$ cat config.mk
export PLATFORM = ihp-sg13g2
export DESIGN_NAME = muldiv_sequencer_flat
export DESIGN_NICKNAME = d
export VERILOG_FILES = /design/src/rtl/muldiv_sequencer_if.sv /design/src/rtl/muldiv_sequencer.sv /design/src/flat_wrapper.sv
export SDC_FILE = /design/constraint.sdc
export NUM_CORES = 2
export LEC_CHECK = 0
export BUFFER_PORTS_ARGS = -buffer_cell sg13g2_buf_4
export CAP_MARGIN = 20
export CORE_ASPECT_RATIO = 1.75
export CORE_MARGIN = 30
export CORE_UTILIZATION = 48
export CTS_BUF_LIST = sg13g2_buf_8
export DETAILED_ROUTE_END_ITERATION = 8
export MAX_ROUTING_LAYER = Metal4
export PLACE_DENSITY = 0.72
export REMOVE_ABC_BUFFERS = 1
export SETUP_SLACK_MARGIN = 0.02
export SYNTH_ARGS = -nofsm -noshare
export SYNTH_HDL_FRONTEND = slang
export SYNTH_SLANG_ARGS = --single-unit
$ cat constraint.sdc
create_clock -name clk -period 11.71 [get_ports clk]
set_clock_uncertainty 0.15 [all_clocks]
set_input_delay 1.171 -clock clk [delete_from_list [all_inputs] [get_ports clk]]
set_output_delay 1.171 -clock clk [all_outputs]
set_load 0.01 [all_outputs]
$ cat src/rtl/muldiv_sequencer_if.sv
// Operation encoding and the issue/result bundle between the decoder/hazard
// logic and the HI/LO multiply/divide sequencer.
package selector;
  typedef enum logic [3:0] {
    NOP   = 4'd0,
    MULT  = 4'd1,
    MULTU = 4'd2,
    MADD  = 4'd3,
    MADDU = 4'd4,
    MSUB  = 4'd5,
    MSUBU = 4'd6,
    MUL   = 4'd7,
    DIV   = 4'd8,
    DIVU  = 4'd9
  } muldiv_funct_t;
endpackage

interface muldiv_sequencer_if;
  logic                    start;
  selector::muldiv_funct_t funct;
  logic [31:0]             rs_val;
  logic [31:0]             rt_val;
  logic                    write_hi;
  logic                    write_lo;
  logic [31:0]             wdata;
  logic                    flush;
  logic                    busy;
  logic                    done;
  logic [31:0]             mul_result;
  logic [31:0]             hi;
  logic [31:0]             lo;

  modport master (
    output start, funct, rs_val, rt_val, write_hi, write_lo, wdata, flush,
    input  busy, done, mul_result, hi, lo
  );

  modport slave (
    input  start, funct, rs_val, rt_val, write_hi, write_lo, wdata, flush,
    output busy, done, mul_result, hi, lo
  );
endinterface

$ cat src/rtl/muldiv_sequencer.sv
// HI/LO multiply/divide sequencer: fixed-latency multiply, 32-step restoring
// divide with sign fix-up, MTHI/MTLO writes and flush cancellation.
module muldiv_sequencer #(
  parameter int unsigned MUL_CYCLES = 4
) (
  input  logic              clk,
  input  logic              reset_n,
  muldiv_sequencer_if.slave bus
);
  import selector::*;

  localparam int unsigned CNT_W    = ($clog2(MUL_CYCLES) > 5) ? $clog2(MUL_CYCLES) : 5;
  localparam logic [CNT_W-1:0] MUL_LOAD = CNT_W'(MUL_CYCLES - 1);
  localparam logic [CNT_W-1:0] DIV_LOAD = CNT_W'(31);

  typedef enum logic [1:0] {
    S_IDLE    = 2'd0,
    S_MUL_RUN = 2'd1,
    S_DIV_RUN = 2'd2,
    S_DIV_FIX = 2'd3
  } state_t;

  state_t          state_q, state_d;
  logic [CNT_W-1:0] cnt_q, cnt_d;
  muldiv_funct_t   funct_q, funct_d;
  logic [31:0]     rs_q, rs_d;
  logic [63:0]     prod_q, prod_d;
  logic [31:0]     rem_q, rem_d;
  logic [31:0]     quo_q, quo_d;
  logic [31:0]     dvsr_q, dvsr_d;
  logic            qneg_q, qneg_d;
  logic            rneg_q, rneg_d;
  logic            dz_q, dz_d;
  logic [31:0]     hi_q, hi_d;
  logic [31:0]     lo_q, lo_d;
  logic [31:0]     mulres_q, mulres_d;
  logic            busy_q, busy_d;
  logic            done_q, done_d;

  logic        is_mul, is_div, is_signed, accept;
  logic [63:0] op_a, op_b, product;
  logic [31:0] dvnd_mag, dvsr_mag;
  logic [32:0] rem_shift;
  logic [33:0] trial;

  // Operation class decode
  always_comb begin
    is_mul    = 1'b0;
    is_div    = 1'b0;
    is_signed = 1'b0;
    case (bus.funct)
      MULT, MADD, MSUB, MUL: begin is_mul = 1'b1; is_signed = 1'b1; end
      MULTU, MADDU, MSUBU:   is_mul = 1'b1;
      DIV:                   begin is_div = 1'b1; is_signed = 1'b1; end
      DIVU:                  is_div = 1'b1;
      default: ;
    endcase
  end

  assign accept = (state_q == S_IDLE) && bus.start && (is_mul || is_div) && !bus.flush;

  // Low 64 bits of the extended product are correct for both signednesses
  assign op_a    = {{32{is_signed & bus.rs_val[31]}}, bus.rs_val};
  assign op_b    = {{32{is_signed & bus.rt_val[31]}}, bus.rt_val};
  assign product = op_a * op_b;

  assign dvnd_mag = (is_signed && bus.rs_val[31]) ? (~bus.rs_val + 32'd1) : bus.rs_val;
  assign dvsr_mag = (is_signed && bus.rt_val[31]) ? (~bus.rt_val + 32'd1) : bus.rt_val;

  // One restoring step: shift in next dividend bit, subtract if it fits
  assign rem_shift = {rem_q, quo_q[31]};
  assign trial     = {1'b0, rem_shift} - {2'b00, dvsr_q};

  always_comb begin
    state_d  = state_q;
    cnt_d    = cnt_q;
    funct_d  = funct_q;
    rs_d     = rs_q;
    prod_d   = prod_q;
    rem_d    = rem_q;
    quo_d    = quo_q;
    dvsr_d   = dvsr_q;
    qneg_d   = qneg_q;
    rneg_d   = rneg_q;
    dz_d     = dz_q;
    hi_d     = hi_q;
    lo_d     = lo_q;
    mulres_d = mulres_q;
    done_d   = 1'b0;

    if (bus.flush) begin
      state_d = S_IDLE;
    end else begin
      case (state_q)
        S_IDLE: begin
          if (accept) begin
            funct_d = bus.funct;
            rs_d    = bus.rs_val;
            if (is_mul) begin
              prod_d  = product;
              cnt_d   = MUL_LOAD;
              state_d = S_MUL_RUN;
            end else begin
              quo_d   = dvnd_mag;
              dvsr_d  = dvsr_mag;
              rem_d   = '0;
              qneg_d  = is_signed && (bus.rs_val[31] ^ bus.rt_val[31]);
              rneg_d  = is_signed && bus.rs_val[31];
              dz_d    = (bus.rt_val == 32'd0);
              cnt_d   = DIV_LOAD;
              state_d = S_DIV_RUN;
            end
          end else begin
            if (bus.write_hi) hi_d = bus.wdata;
            if (bus.write_lo) lo_d = bus.wdata;
          end
        end
        S_MUL_RUN: begin
          if (cnt_q == '0) begin
            state_d = S_IDLE;
            done_d  = 1'b1;
            case (funct_q)
              MULT, MULTU: {hi_d, lo_d} = prod_q;
              MADD, MADDU: {hi_d, lo_d} = {hi_q, lo_q} + prod_q;
              MSUB, MSUBU: {hi_d, lo_d} = {hi_q, lo_q} - prod_q;
              MUL:         mulres_d = prod_q[31:0];
              default: ;
            endcase
          end else begin
            cnt_d = cnt_q - CNT_W'(1);
          end
        end
        S_DIV_RUN: begin
          if (!trial[33]) begin
            rem_d = trial[31:0];
            quo_d = {quo_q[30:0], 1'b1};
          end else begin
            rem_d = rem_shift[31:0];
            quo_d = {quo_q[30:0], 1'b0};
          end
          if (cnt_q == '0) state_d = S_DIV_FIX;
          else             cnt_d   = cnt_q - CNT_W'(1);
        end
        S_DIV_FIX: begin
          state_d = S_IDLE;
          done_d  = 1'b1;
          if (dz_q) begin
            lo_d = 32'hFFFF_FFFF;
            hi_d = rs_q;
          end else begin
            lo_d = qneg_q ? (~quo_q + 32'd1) : quo_q;
            hi_d = rneg_q ? (~rem_q + 32'd1) : rem_q;
          end
        end
        default: state_d = S_IDLE;
      endcase
    end
  end

  assign busy_d = (state_d != S_IDLE);

  always_ff @(posedge clk or negedge reset_n) begin
    if (!reset_n) begin
      state_q  <= S_IDLE;
      cnt_q    <= '0;
      funct_q  <= NOP;
      rs_q     <= '0;
      prod_q   <= '0;
      rem_q    <= '0;
      quo_q    <= '0;
      dvsr_q   <= '0;
      qneg_q   <= 1'b0;
      rneg_q   <= 1'b0;
      dz_q     <= 1'b0;
      hi_q     <= '0;
      lo_q     <= '0;
      mulres_q <= '0;
      busy_q   <= 1'b0;
      done_q   <= 1'b0;
    end else begin
      state_q  <= state_d;
      cnt_q    <= cnt_d;
      funct_q  <= funct_d;
      rs_q     <= rs_d;
      prod_q   <= prod_d;
      rem_q    <= rem_d;
      quo_q    <= quo_d;
      dvsr_q   <= dvsr_d;
      qneg_q   <= qneg_d;
      rneg_q   <= rneg_d;
      dz_q     <= dz_d;
      hi_q     <= hi_d;
      lo_q     <= lo_d;
      mulres_q <= mulres_d;
      busy_q   <= busy_d;
      done_q   <= done_d;
    end
  end

  assign bus.busy       = busy_q;
  assign bus.done       = done_q;
  assign bus.mul_result = mulres_q;
  assign bus.hi         = hi_q;
  assign bus.lo         = lo_q;

endmodule

$ cat src/flat_wrapper.sv
// flat-port wrapper written by rule: the top's interface ports become plain ports
module muldiv_sequencer_flat import selector::*;
#(
  parameter int unsigned MUL_CYCLES = 4
)
  (clk, reset_n, bus_start, bus_funct, bus_rs_val, bus_rt_val, bus_write_hi, bus_write_lo, bus_wdata, bus_flush, bus_busy, bus_done, bus_mul_result, bus_hi, bus_lo);
  muldiv_sequencer_if bus_i ();
  input  logic clk;
  input  logic reset_n;
  input wire logic [$bits(bus_i.start)-1:0] bus_start;
  input wire logic [$bits(bus_i.funct)-1:0] bus_funct;
  input wire logic [$bits(bus_i.rs_val)-1:0] bus_rs_val;
  input wire logic [$bits(bus_i.rt_val)-1:0] bus_rt_val;
  input wire logic [$bits(bus_i.write_hi)-1:0] bus_write_hi;
  input wire logic [$bits(bus_i.write_lo)-1:0] bus_write_lo;
  input wire logic [$bits(bus_i.wdata)-1:0] bus_wdata;
  input wire logic [$bits(bus_i.flush)-1:0] bus_flush;
  output wire logic [$bits(bus_i.busy)-1:0] bus_busy;
  output wire logic [$bits(bus_i.done)-1:0] bus_done;
  output wire logic [$bits(bus_i.mul_result)-1:0] bus_mul_result;
  output wire logic [$bits(bus_i.hi)-1:0] bus_hi;
  output wire logic [$bits(bus_i.lo)-1:0] bus_lo;
  assign bus_i.start = bus_start;
  assign bus_i.funct = bus_funct;
  assign bus_i.rs_val = bus_rs_val;
  assign bus_i.rt_val = bus_rt_val;
  assign bus_i.write_hi = bus_write_hi;
  assign bus_i.write_lo = bus_write_lo;
  assign bus_i.wdata = bus_wdata;
  assign bus_i.flush = bus_flush;
  assign bus_busy = bus_i.busy;
  assign bus_done = bus_i.done;
  assign bus_mul_result = bus_i.mul_result;
  assign bus_hi = bus_i.hi;
  assign bus_lo = bus_i.lo;
  muldiv_sequencer #(.MUL_CYCLES(MUL_CYCLES)) u_core (.clk(clk), .reset_n(reset_n), .bus(bus_i));
endmodule
$ cat ihp-sg13g2_excerpts/config.mk
# From ihp-sg13g2/config.mk (excerpt)
# The design's config.mk overrides what is set with ?=.
export DONT_USE_CELLS += \
sg13g2_lgcp_1 \
sg13g2_sighold \
sg13g2_slgcp_1 \
sg13g2_dfrbp_2
export CORE_MARGIN ?= 17.5
export PLACE_DENSITY ?= 0.65
export MIN_ROUTING_LAYER    ?= Metal2
export MAX_ROUTING_LAYER    ?= Metal5
$ cat ihp-sg13g2_excerpts/tech.lef
# From ihp-sg13g2/lef/sg13g2_tech.lef (excerpt)
LAYER Metal2
  TYPE ROUTING ;
  DIRECTION VERTICAL ;
  PITCH 0.48 ;
  WIDTH 0.20 ;
END Metal2
LAYER Metal3
  TYPE ROUTING ;
  DIRECTION HORIZONTAL ;
  PITCH 0.42 ;
  WIDTH 0.20 ;
END Metal3
LAYER Metal4
  TYPE ROUTING ;
  DIRECTION VERTICAL ;
  PITCH 0.48 ;
  WIDTH 0.20 ;
END Metal4
LAYER Metal5
  TYPE ROUTING ;
  DIRECTION HORIZONTAL ;
  PITCH 0.42 ;
  WIDTH 0.20 ;
END Metal5
# From ihp-sg13g2/lef/sg13g2_stdcell.lef (excerpt)
SITE CoreSite
  CLASS CORE ;
  SIZE 0.48 BY 3.78 ;
END CoreSite
$ cat ihp-sg13g2_excerpts/setRC.tcl
# From ihp-sg13g2/setRC.tcl (excerpt)
# Resistance in kohm and capacitance in pF, per um of wire. Final timing uses extracted values instead.
set_layer_rc -layer Metal2 -resistance 2.53519E-03 -capacitance 1.69121E-04
set_layer_rc -layer Metal3 -resistance 1.54329E-03 -capacitance 1.82832E-04
set_layer_rc -layer Metal4 -resistance 6.31424E-04 -capacitance 1.66454E-04
set_layer_rc -layer Metal5 -resistance 6.84051E-04 -capacitance 8.57431E-05
set_wire_rc -signal -resistance 2.07259E-03 -capacitance 1.73072E-04
set_wire_rc -clock -resistance 2.48603E-03 -capacitance 1.44812E-04
$ cat ihp-sg13g2_excerpts/cells.lib
/* Parts of the Liberty data used for synthesis and timing (excerpt, values as in the source). It
   holds, for a selection of cell families, the type with the most total area after synthesis. Some
   cells of the worst setup path after synthesis are included. Some of that path's arcs have their
   delay table, in full. Of an arc's conditions, only those that set its delay on the path are kept.
   The other tables are samples, cut to their first index points. Other cells, attributes and tables
   are omitted. */
/* ihp-sg13g2/lib/sg13g2_stdcell_typ_1p20V_25C.lib */
library (sg13g2_stdcell_typ_1p20V_25C) {
  delay_model : table_lookup;
  capacitive_load_unit (1,pf);
  leakage_power_unit : "1pW";
  time_unit : "1ns";
  voltage_unit : "1V";
  nom_temperature : 25;
  nom_voltage : 1.2;
  operating_conditions (sg13g2_stdcell_typ_1p20V_25C) {
    process : 1;
    temperature : 25;
    voltage : 1.2;
  }
  power_lut_template (POWER_7x7ds1) {
    variable_1 : input_transition_time;
    variable_2 : total_output_net_capacitance;
  }
  lu_table_template (TIMING_DELAY_7x7ds1) {
    variable_1 : input_net_transition;
    variable_2 : total_output_net_capacitance;
  }
  cell (sg13g2_buf_1) {
    area : 7.2576;
    cell_leakage_power : 110.317;
    pin (X) {
      direction : "output";
      function : "A";
    }
    pin (A) {
      direction : "input";
      capacitance : 0.00226339;
    }
  }
  cell (sg13g2_buf_4) {
    area : 14.5152;
    pin (X) {
      direction : "output";
      function : "A";
      timing () {
        related_pin : "A";
        timing_sense : positive_unate;
        timing_type : combinational;
        cell_rise (TIMING_DELAY_7x7ds1) {
          index_1 ("0.0186, 0.0966, 0.174, 0.3294, 0.6408, 1.263, 2.5074");
          index_2 ("0.001, 0.0936, 0.156, 0.2592, 0.432, 0.72, 1.2");
          values ( \
            "0.0708627, 0.146472, 0.190494, 0.262318, 0.382614, 0.582578, 0.915767", \
            "0.112562, 0.189354, 0.233147, 0.305124, 0.425221, 0.625319, 0.958699", \
            "0.142069, 0.221334, 0.264958, 0.336668, 0.456993, 0.657009, 0.989728", \
            "0.186016, 0.270647, 0.313167, 0.384914, 0.504516, 0.704125, 1.03711", \
            "0.250398, 0.343617, 0.387176, 0.458528, 0.576566, 0.774763, 1.10751", \
            "0.343592, 0.452729, 0.497676, 0.567669, 0.685707, 0.882699, 1.21466", \
            "0.476174, 0.609273, 0.659483, 0.731131, 0.84833, 1.04444, 1.3752" \
          );
        }
      }
    }
    pin (A) {
      direction : "input";
      capacitance : 0.00370215;
    }
  }
  cell (sg13g2_dfrbpq_1) {
    area : 48.9888;
    cell_leakage_power : 510.516;
    pin (Q) {
      direction : "output";
      function : "IQ";
    }
    pin (CLK) {
      direction : "input";
      capacitance : 0.00276968;
    }
    pin (D) {
      direction : "input";
      capacitance : 0.00141962;
    }
    pin (RESET_B) {
      direction : "input";
      capacitance : 0.00508666;
    }
    ff (IQ,IQN) {
      clear : "RESET_B'";
      clocked_on : "CLK";
      next_state : "D";
    }
  }
  cell (sg13g2_mux2_1) {
    area : 18.144;
    pin (X) {
      direction : "output";
      function : "(!S*A0)+(S*A1)";
      timing () {
        related_pin : "S";
        timing_sense : negative_unate;
        timing_type : combinational;
        when : "(A0 * !A1)";
        cell_fall (TIMING_DELAY_7x7ds1) {
          index_1 ("0.0186, 0.0966, 0.174, 0.3294, 0.6408, 1.263, 2.5074");
          index_2 ("0.001, 0.0234, 0.039, 0.0648, 0.108, 0.18, 0.3");
          values ( \
            "0.138607, 0.204684, 0.240811, 0.299048, 0.395457, 0.555442, 0.821987", \
            "0.171992, 0.237997, 0.274246, 0.332492, 0.428918, 0.58914, 0.855724", \
            "0.193266, 0.259153, 0.295551, 0.353757, 0.450214, 0.610351, 0.876965", \
            "0.223782, 0.289763, 0.326061, 0.384371, 0.480781, 0.640974, 0.90745", \
            "0.268417, 0.334422, 0.370815, 0.429111, 0.525507, 0.685743, 0.952196", \
            "0.330238, 0.396961, 0.433315, 0.491585, 0.588106, 0.748273, 1.01484", \
            "0.412935, 0.481315, 0.517845, 0.576458, 0.672935, 0.833431, 1.0999" \
          );
        }
      }
    }
    pin (A0) {
      direction : "input";
      capacitance : 0.00278055;
    }
    pin (A1) {
      direction : "input";
      capacitance : 0.00288461;
    }
    pin (S) {
      direction : "input";
      capacitance : 0.00505031;
    }
  }
  cell (sg13g2_nand2_1) {
    area : 7.2576;
    cell_leakage_power : 81.2456;
    pin (Y) {
      direction : "output";
      function : "!(A*B)";
      internal_power () {
        related_pin : "B";
        rise_power (POWER_7x7ds1) {
          index_1 ("0.0186, 0.0966, 0.174");
          index_2 ("0.001, 0.0234");
          values ( \
            "0.00191815, 0.00206323", \
            "0.00176814, 0.00192937", \
            "0.00188254, 0.00186873" \
          );
        }
      }
    }
    pin (A) {
      direction : "input";
      capacitance : 0.00288593;
    }
    pin (B) {
      direction : "input";
      capacitance : 0.00297812;
    }
  }
  cell (sg13g2_o21ai_1) {
    area : 9.072;
    cell_leakage_power : 126.64;
    pin (Y) {
      direction : "output";
      function : "!((A1+A2)*B1)";
    }
    pin (A1) {
      direction : "input";
      capacitance : 0.00337155;
    }
    pin (A2) {
      direction : "input";
      capacitance : 0.0033406;
    }
    pin (B1) {
      direction : "input";
      capacitance : 0.00320963;
    }
  }
  cell (sg13g2_xnor2_1) {
    area : 14.5152;
    cell_leakage_power : 194.767;
    pin (Y) {
      direction : "output";
      function : "!(A^B)";
      internal_power () {
        related_pin : "B";
        rise_power (POWER_7x7ds1) {
          index_1 ("0.0186, 0.0966, 0.174");
          index_2 ("0.001, 0.0234, 0.039");
          values ( \
            "0.00795466, 0.0079216, 0.00774113", \
            "0.00761747, 0.00777512, 0.00773681", \
            "0.00762305, 0.00778906, 0.00773407" \
          );
        }
      }
    }
    pin (A) {
      direction : "input";
      capacitance : 0.00562179;
    }
    pin (B) {
      direction : "input";
      capacitance : 0.00508831;
    }
  }
}
## Cells and area after synthesis, for the excerpt's cell types

Cells by type:

| cell type | number | total area (µm²) |
|---|---|---|
| xnor2_1 | 1851 | 26867.6 |
| nand2_1 | 2092 | 15182.9 |
| dfrbpq_1 | 304 | 14892.6 |
| o21ai_1 | 1450 | 13154.4 |
| buf_1 | 1077 | 7816.4 |
| mux2_1 | 122 | 2213.6 |
| buf_4 | 134 | 1945.0 |
| types not in the excerpt (29) | 5994 | 62068.5 |
| total | 13024 | 144141.0 |

## Slew, load and delay along the worst setup path after synthesis

Ideal clock, no wire load.

| start of the path | value |
|---|---|
| kind | input to register |
| input arrival | 1.1710 ns |

Arc by arc:

| cell type | pins | edges | input transition (ns) | fanout | output load (pF) | cell delay (ns) |
|---|---|---|---|---|---|---|
| buf_4 | A to X | rise to rise | 0.0000 | 3 | 0.0235 | 0.0792 |
| nand2_1 | B to Y | rise to fall | 0.0399 | 3 | 0.0118 | 0.0883 |
| xor2_1 | A to X | fall to fall | 0.0788 | 1 | 0.0051 | 0.1213 |
| xnor2_1 | B to Y | fall to fall | 0.0593 | 1 | 0.0026 | 0.0952 |
| buf_2 | A to X | fall to fall | 0.0399 | 6 | 0.0188 | 0.0950 |
| or2_1 | B to X | fall to fall | 0.0420 | 1 | 0.0030 | 0.1014 |
| a221oi_1 | A1 to Y | fall to rise | 0.0284 | 1 | 0.0051 | 0.1472 |
| xnor2_1 | B to Y | rise to rise | 0.1346 | 5 | 0.0162 | 0.1853 |
| xnor2_1 | B to Y | rise to rise | 0.1728 | 3 | 0.0153 | 0.1931 |
| mux2_1 | S to X | rise to fall | 0.1716 | 1 | 0.0084 | 0.2144 |
| buf_8 | A to X | fall to fall | 0.0510 | 7 | 0.0188 | 0.0848 |
| nand3b_1 | A_N to Y | fall to fall | 0.0238 | 1 | 0.0026 | 0.0879 |
| [... 25 more ...] | -- | -- | -- | -- | -- | -- |
| a21oi_2 | A1 to Y | rise to fall | 0.1238 | 4 | 0.0150 | 0.1060 |
| o21ai_1 | A1 to Y | fall to rise | 0.0782 | 1 | 0.0058 | 0.1226 |
| a21oi_2 | A1 to Y | rise to fall | 0.0993 | 1 | 0.0032 | 0.0696 |
| o21ai_1 | A2 to Y | fall to rise | 0.0436 | 1 | 0.0039 | 0.0883 |
| buf_4 | A to X | rise to rise | 0.0781 | 4 | 0.0181 | 0.1168 |
| a21oi_2 | A1 to Y | rise to fall | 0.0376 | 2 | 0.0063 | 0.0546 |
| o21ai_1 | A2 to Y | fall to rise | 0.0435 | 1 | 0.0032 | 0.0832 |
| a22oi_1 | A2 to Y | rise to fall | 0.0714 | 2 | 0.0089 | 0.1039 |
| o21ai_1 | A1 to Y | fall to rise | 0.0829 | 1 | 0.0062 | 0.1273 |
| a21oi_2 | A2 to Y | rise to fall | 0.1010 | 1 | 0.0051 | 0.0793 |
| xnor2_1 | B to Y | fall to fall | 0.0434 | 1 | 0.0032 | 0.0910 |
| o21ai_1 | A2 to Y | fall to rise | 0.0447 | 1 | 0.0014 | 0.0712 |

| end of the path | value |
|---|---|
| arrival | 6.2394 ns |
| data required time | 11.4329 ns |
| slack | 5.1935 ns |

==> Flow_metrics.wiki <==
{| class="wikitable"
! Metric !! Value
|-
| Number of detailed-routing iterations run before antenna repair || 6
|-
| Final core utilization || 46.2%
|-
| Finish-stage setup viols || 0
|-
| Clock tree from TritonCTS || built
|-
| Largest stage delay on the critical path || 0.44 ns
|-
| Setup slack of the critical path after layout || 3.35 ns
|-
| Top flip-flop cell by instance count after synthesis || sg13g2_dfrbpq_1
|-
| Iter 0 DRT Violations || 6,781
|-
| N_taps || 0
|-
| Least-Margin Pin Slew || 0.867 ns
|-
| Total number of yosys warnings || 1
|-
| Vias post-DR || 83,700
|-
| Length of routed Metal4 wiring || 51,200 um
|-
| Cell seen most often among critical-path stages || sg13g2_xnor2_1
|-
| DRC violations left || 0
|-
| Core Box Area || 299,000 um2
|-
| Sequential share of the synthesized area || 10.3%
|-
| Number of buffers inserted by post-CTS setup repair || 0
|-
| H-tree Lvls || 3
|-
| Area used by sequential logic in the layout || 14,900 um2
|-
| Initial standard-cell utilization of the core || 48.3%
|-
| Kind of launch point of the worst setup path || primary input
|-
| Achievable frequency || 0.120 GHz
|-
| Run status || finished clean
|-
| Most area-hungry cell type in the Yosys netlist || sg13g2_xnor2_1
|-
| Area used by multi-input combinational logic || 111,000 um2
|-
| DP Worst Slack || 3.11 ns
|-
| Share of cells above drive strength 1 || 2.44%
|-
| Number of rows created at floorplan || 191
|-
| First-pass GRT wire length || 519,000 um
|-
| Unrepaired setup endpoints after global routing || false
|-
| #FFs+latches synth || 304
|-
| Bufs on Longest Clock Path || 3
|-
| Die Outline Area || 372,000 um2
|-
| Hpwl dp || 308,000 um
|-
| Number of instances resized during post-cts repair || 0
|-
| Pin count of the biggest net entering global routing || 9
|-
| Nature of the critical path endpoint || flop
|-
| Depth of the worst register-to-register path || 39
|-
| Maxcap violations || 0
|-
| Ratio of routed vias to standard cells || 6.66
|-
| Synth unique cells || 36
|-
| Critical path peak fanout || 8
|-
| Share of Yosys cell area claimed by the top area cell type || 18.6%
|-
| Kind of cell with the highest combined delay on the critical path || XOR/XNOR gates
|-
| Tightest slew margin relative to the limit || 65.4%
|-
| Mean post-synth cell area || 11.1 um2
|-
| Fillers || 19,400
|-
| CP Data Arrival Time || 8.40 ns
|-
| Top-level I/O count || 204
|-
| Post-synthesis instance area || 144,000 um2
|-
| Number of stages on the worst hold path || 2
|-
| Slowest stage cell on the critical path || sg13g2_xnor2_1
|-
| IO Port Bufs || 203
|-
| Die outline height || 785 um
|-
| Final WL || 354,000 um
|-
| CP required || 11.75 ns
|-
| Hold-fix buffers, CTS || 0
|-
| Synthesis-to-finish area growth || -4.16%
|-
| Final min period || 8.36 ns
|-
| Leftover overflow at the end of global routing || 0
|-
| Startpoint-to-endpoint class of the critical path || in -> reg
|-
| Cell depth of the worst setup path || 43
|-
| Initial antenna violation count || 6
|-
| Worst skew pair latency || 0.33 ns
|-
| Top area cells in the synthesized netlist || sg13g2_xnor2_1 19%, sg13g2_nand2_1 11%, sg13g2_dfrbpq_1 10%
|-
| Worst path buffer plus inverter count || 9
|-
| Cell chosen for the clock root || sg13g2_buf_8
|-
| Overall fraction of global-route tracks in use || 16.1%
|-
| Net count, final || 12,700
|-
| Routed Metal2 length || 172,000 um
|-
| CTS buffer count || 47
|-
| Number of clock sinks || 304
|-
| Horizontal die dimension || 474 um
|-
| Routed wirelength normalized by instance count || 28.2 um
|-
| ANT nets after route || 0
|-
| Class of the most critical hold timing path || reg -> reg
|-
| Fin. Hold Viols || 0
|-
| Setup_tns || 0 ns
|-
| Cells after Synth || 13,000
|-
| Number of slew-limit violations in the final report || 0
|-
| Reg clk slew, reported paths || 0.03 ns
|-
| Weighted congestion reported at the end of routability-driven placement || 0.725
|-
| Antenna fix cells || 0
|-
| Share of the cycle needed by the critical path after routing || 71.4%
|-
| Number of max-fanout violations in the final report || 0
|-
| Number of global-route vias before repair || 73,100
|-
| Routed length on Metal3 || 131,000 um
|}
[final timing paths]
kind / startpoint / endpoint / slack (ns)
max in group asynchronous: reset_n / u_core.rem_q[26] / 8.88
setup reg to reg: u_core.bus.lo[0] / u_core.bus.hi[28] / 4.82
min in group asynchronous: reset_n / u_core.bus.lo[22] / 0.90
hold reg to reg: u_core.dvsr_q[28] / u_core.dvsr_q[28] / 0.13
hold / removal: u_core.dvsr_q[28] / u_core.dvsr_q[28] / 0.13
setup / recovery: bus_rt_val[7] / u_core.prod_q[63] / 3.35
[tightest hold or removal path: cells and delay by family, from the launching register on]
kind,cells,cell delay [ns]
AND/OR/NAND/NOR,1,0.03
flip-flops,1,0.18
AO/OA/AOI/OAI,1,0.04
[cell type report]
cell class | instances | area share (%)
sequential | 304 | 10.8
inverter | 337 | 1.33
timing repair buffer | 1127 | 6.99
clock buffer | 49 | 0.837
multi-input combinational | 10700 | 80.1
[per-stage QoR]
step           cell area [um2]  instances  hold slack (ns)
6_report                138000      12600            0.133
5_1_grt                 138000      12600            0.150
4_1_cts                 138000      12600            0.136
3_5_place_dp            137000      12500            0.127
3_3_place_gp            137000      12500            0.124
2_1_floorplan           127000      11400            0.112
[layer usage]
metal / vias to the layer above / part of all wire [%] / global-route usage, %
Metal2: 37600 / 48 / 30.2
Metal4: 0 / 14 / 2.74
Metal3: 4425 / 37 / 15.5
Metal1: 41700 / - / -
Metal5: - / 0 / -
[synthesized netlist by cell type, types with 26 or more instances]
cell	number
sg13g2_mux2_1	122
sg13g2_nand3_1	188
sg13g2_and4_1	28
sg13g2_and3_1	64
sg13g2_nor4_1	39
sg13g2_or2_1	297
sg13g2_and2_1	337
sg13g2_nand3b_1	36
sg13g2_or3_1	52
sg13g2_a21oi_2	26
sg13g2_buf_2	246
sg13g2_xnor2_1	1851
sg13g2_a221oi_1	162
sg13g2_nand2b_1	270
sg13g2_inv_1	337
sg13g2_xor2_1	664
sg13g2_dfrbpq_1	304
sg13g2_nor2b_1	210
sg13g2_nand4_1	210
sg13g2_a21o_1	274
sg13g2_buf_1	1077
sg13g2_buf_4	134
sg13g2_nor2_1	974
sg13g2_nor3_1	214
sg13g2_o21ai_1	1450
sg13g2_buf_8	156
sg13g2_a22oi_1	297
sg13g2_nand2_1	2092
sg13g2_a21oi_1	849
[cell families after synthesis]
| group | synth area share (%) |
|---|---|
| xor gates and xnor gates | 25.3 |
| and+or+nand+nor | 28.9 |
| muxes | 1.54 |
| buffers and inverters | 12.9 |
| AOI/OAI and AO/OA | 21.0 |
| DFF | 10.3 |
[state kept, by name, indices dropped and copies added (netlist names), 2 cells and up]
| name | count |
|---|---|
| u_core.state_q | 2 |
| u_core.bus.hi | 32 |
| u_core.rem_q | 32 |
| u_core.dvsr_q | 32 |
| u_core.rs_q | 32 |
| u_core.prod_q | 64 |
| u_core.cnt_q | 5 |
| u_core.bus.lo | 32 |
| u_core.bus.mul_result | 32 |
| u_core.funct_q | 4 |
| u_core.quo_q | 32 |
[cell usage in the layout (no fill, tap or decap), types with 274 or more instances in the layout]
| cell type | count |
|---|---|
| sg13g2_nand2_1 | 2092 |
| sg13g2_a21oi_1 | 849 |
| sg13g2_and2_1 | 337 |
| sg13g2_xnor2_1 | 1851 |
| sg13g2_xor2_1 | 664 |
| sg13g2_o21ai_1 | 1450 |
| sg13g2_nor2_1 | 974 |
| sg13g2_a22oi_1 | 297 |
| sg13g2_dfrbpq_1 | 304 |
| sg13g2_buf_1 | 924 |
| sg13g2_inv_1 | 337 |
| sg13g2_or2_1 | 297 |
| sg13g2_a21o_1 | 274 |
Power is not shown: default switching activity piles up to over one toggle a cycle in this logic, so the estimate is an artifact.
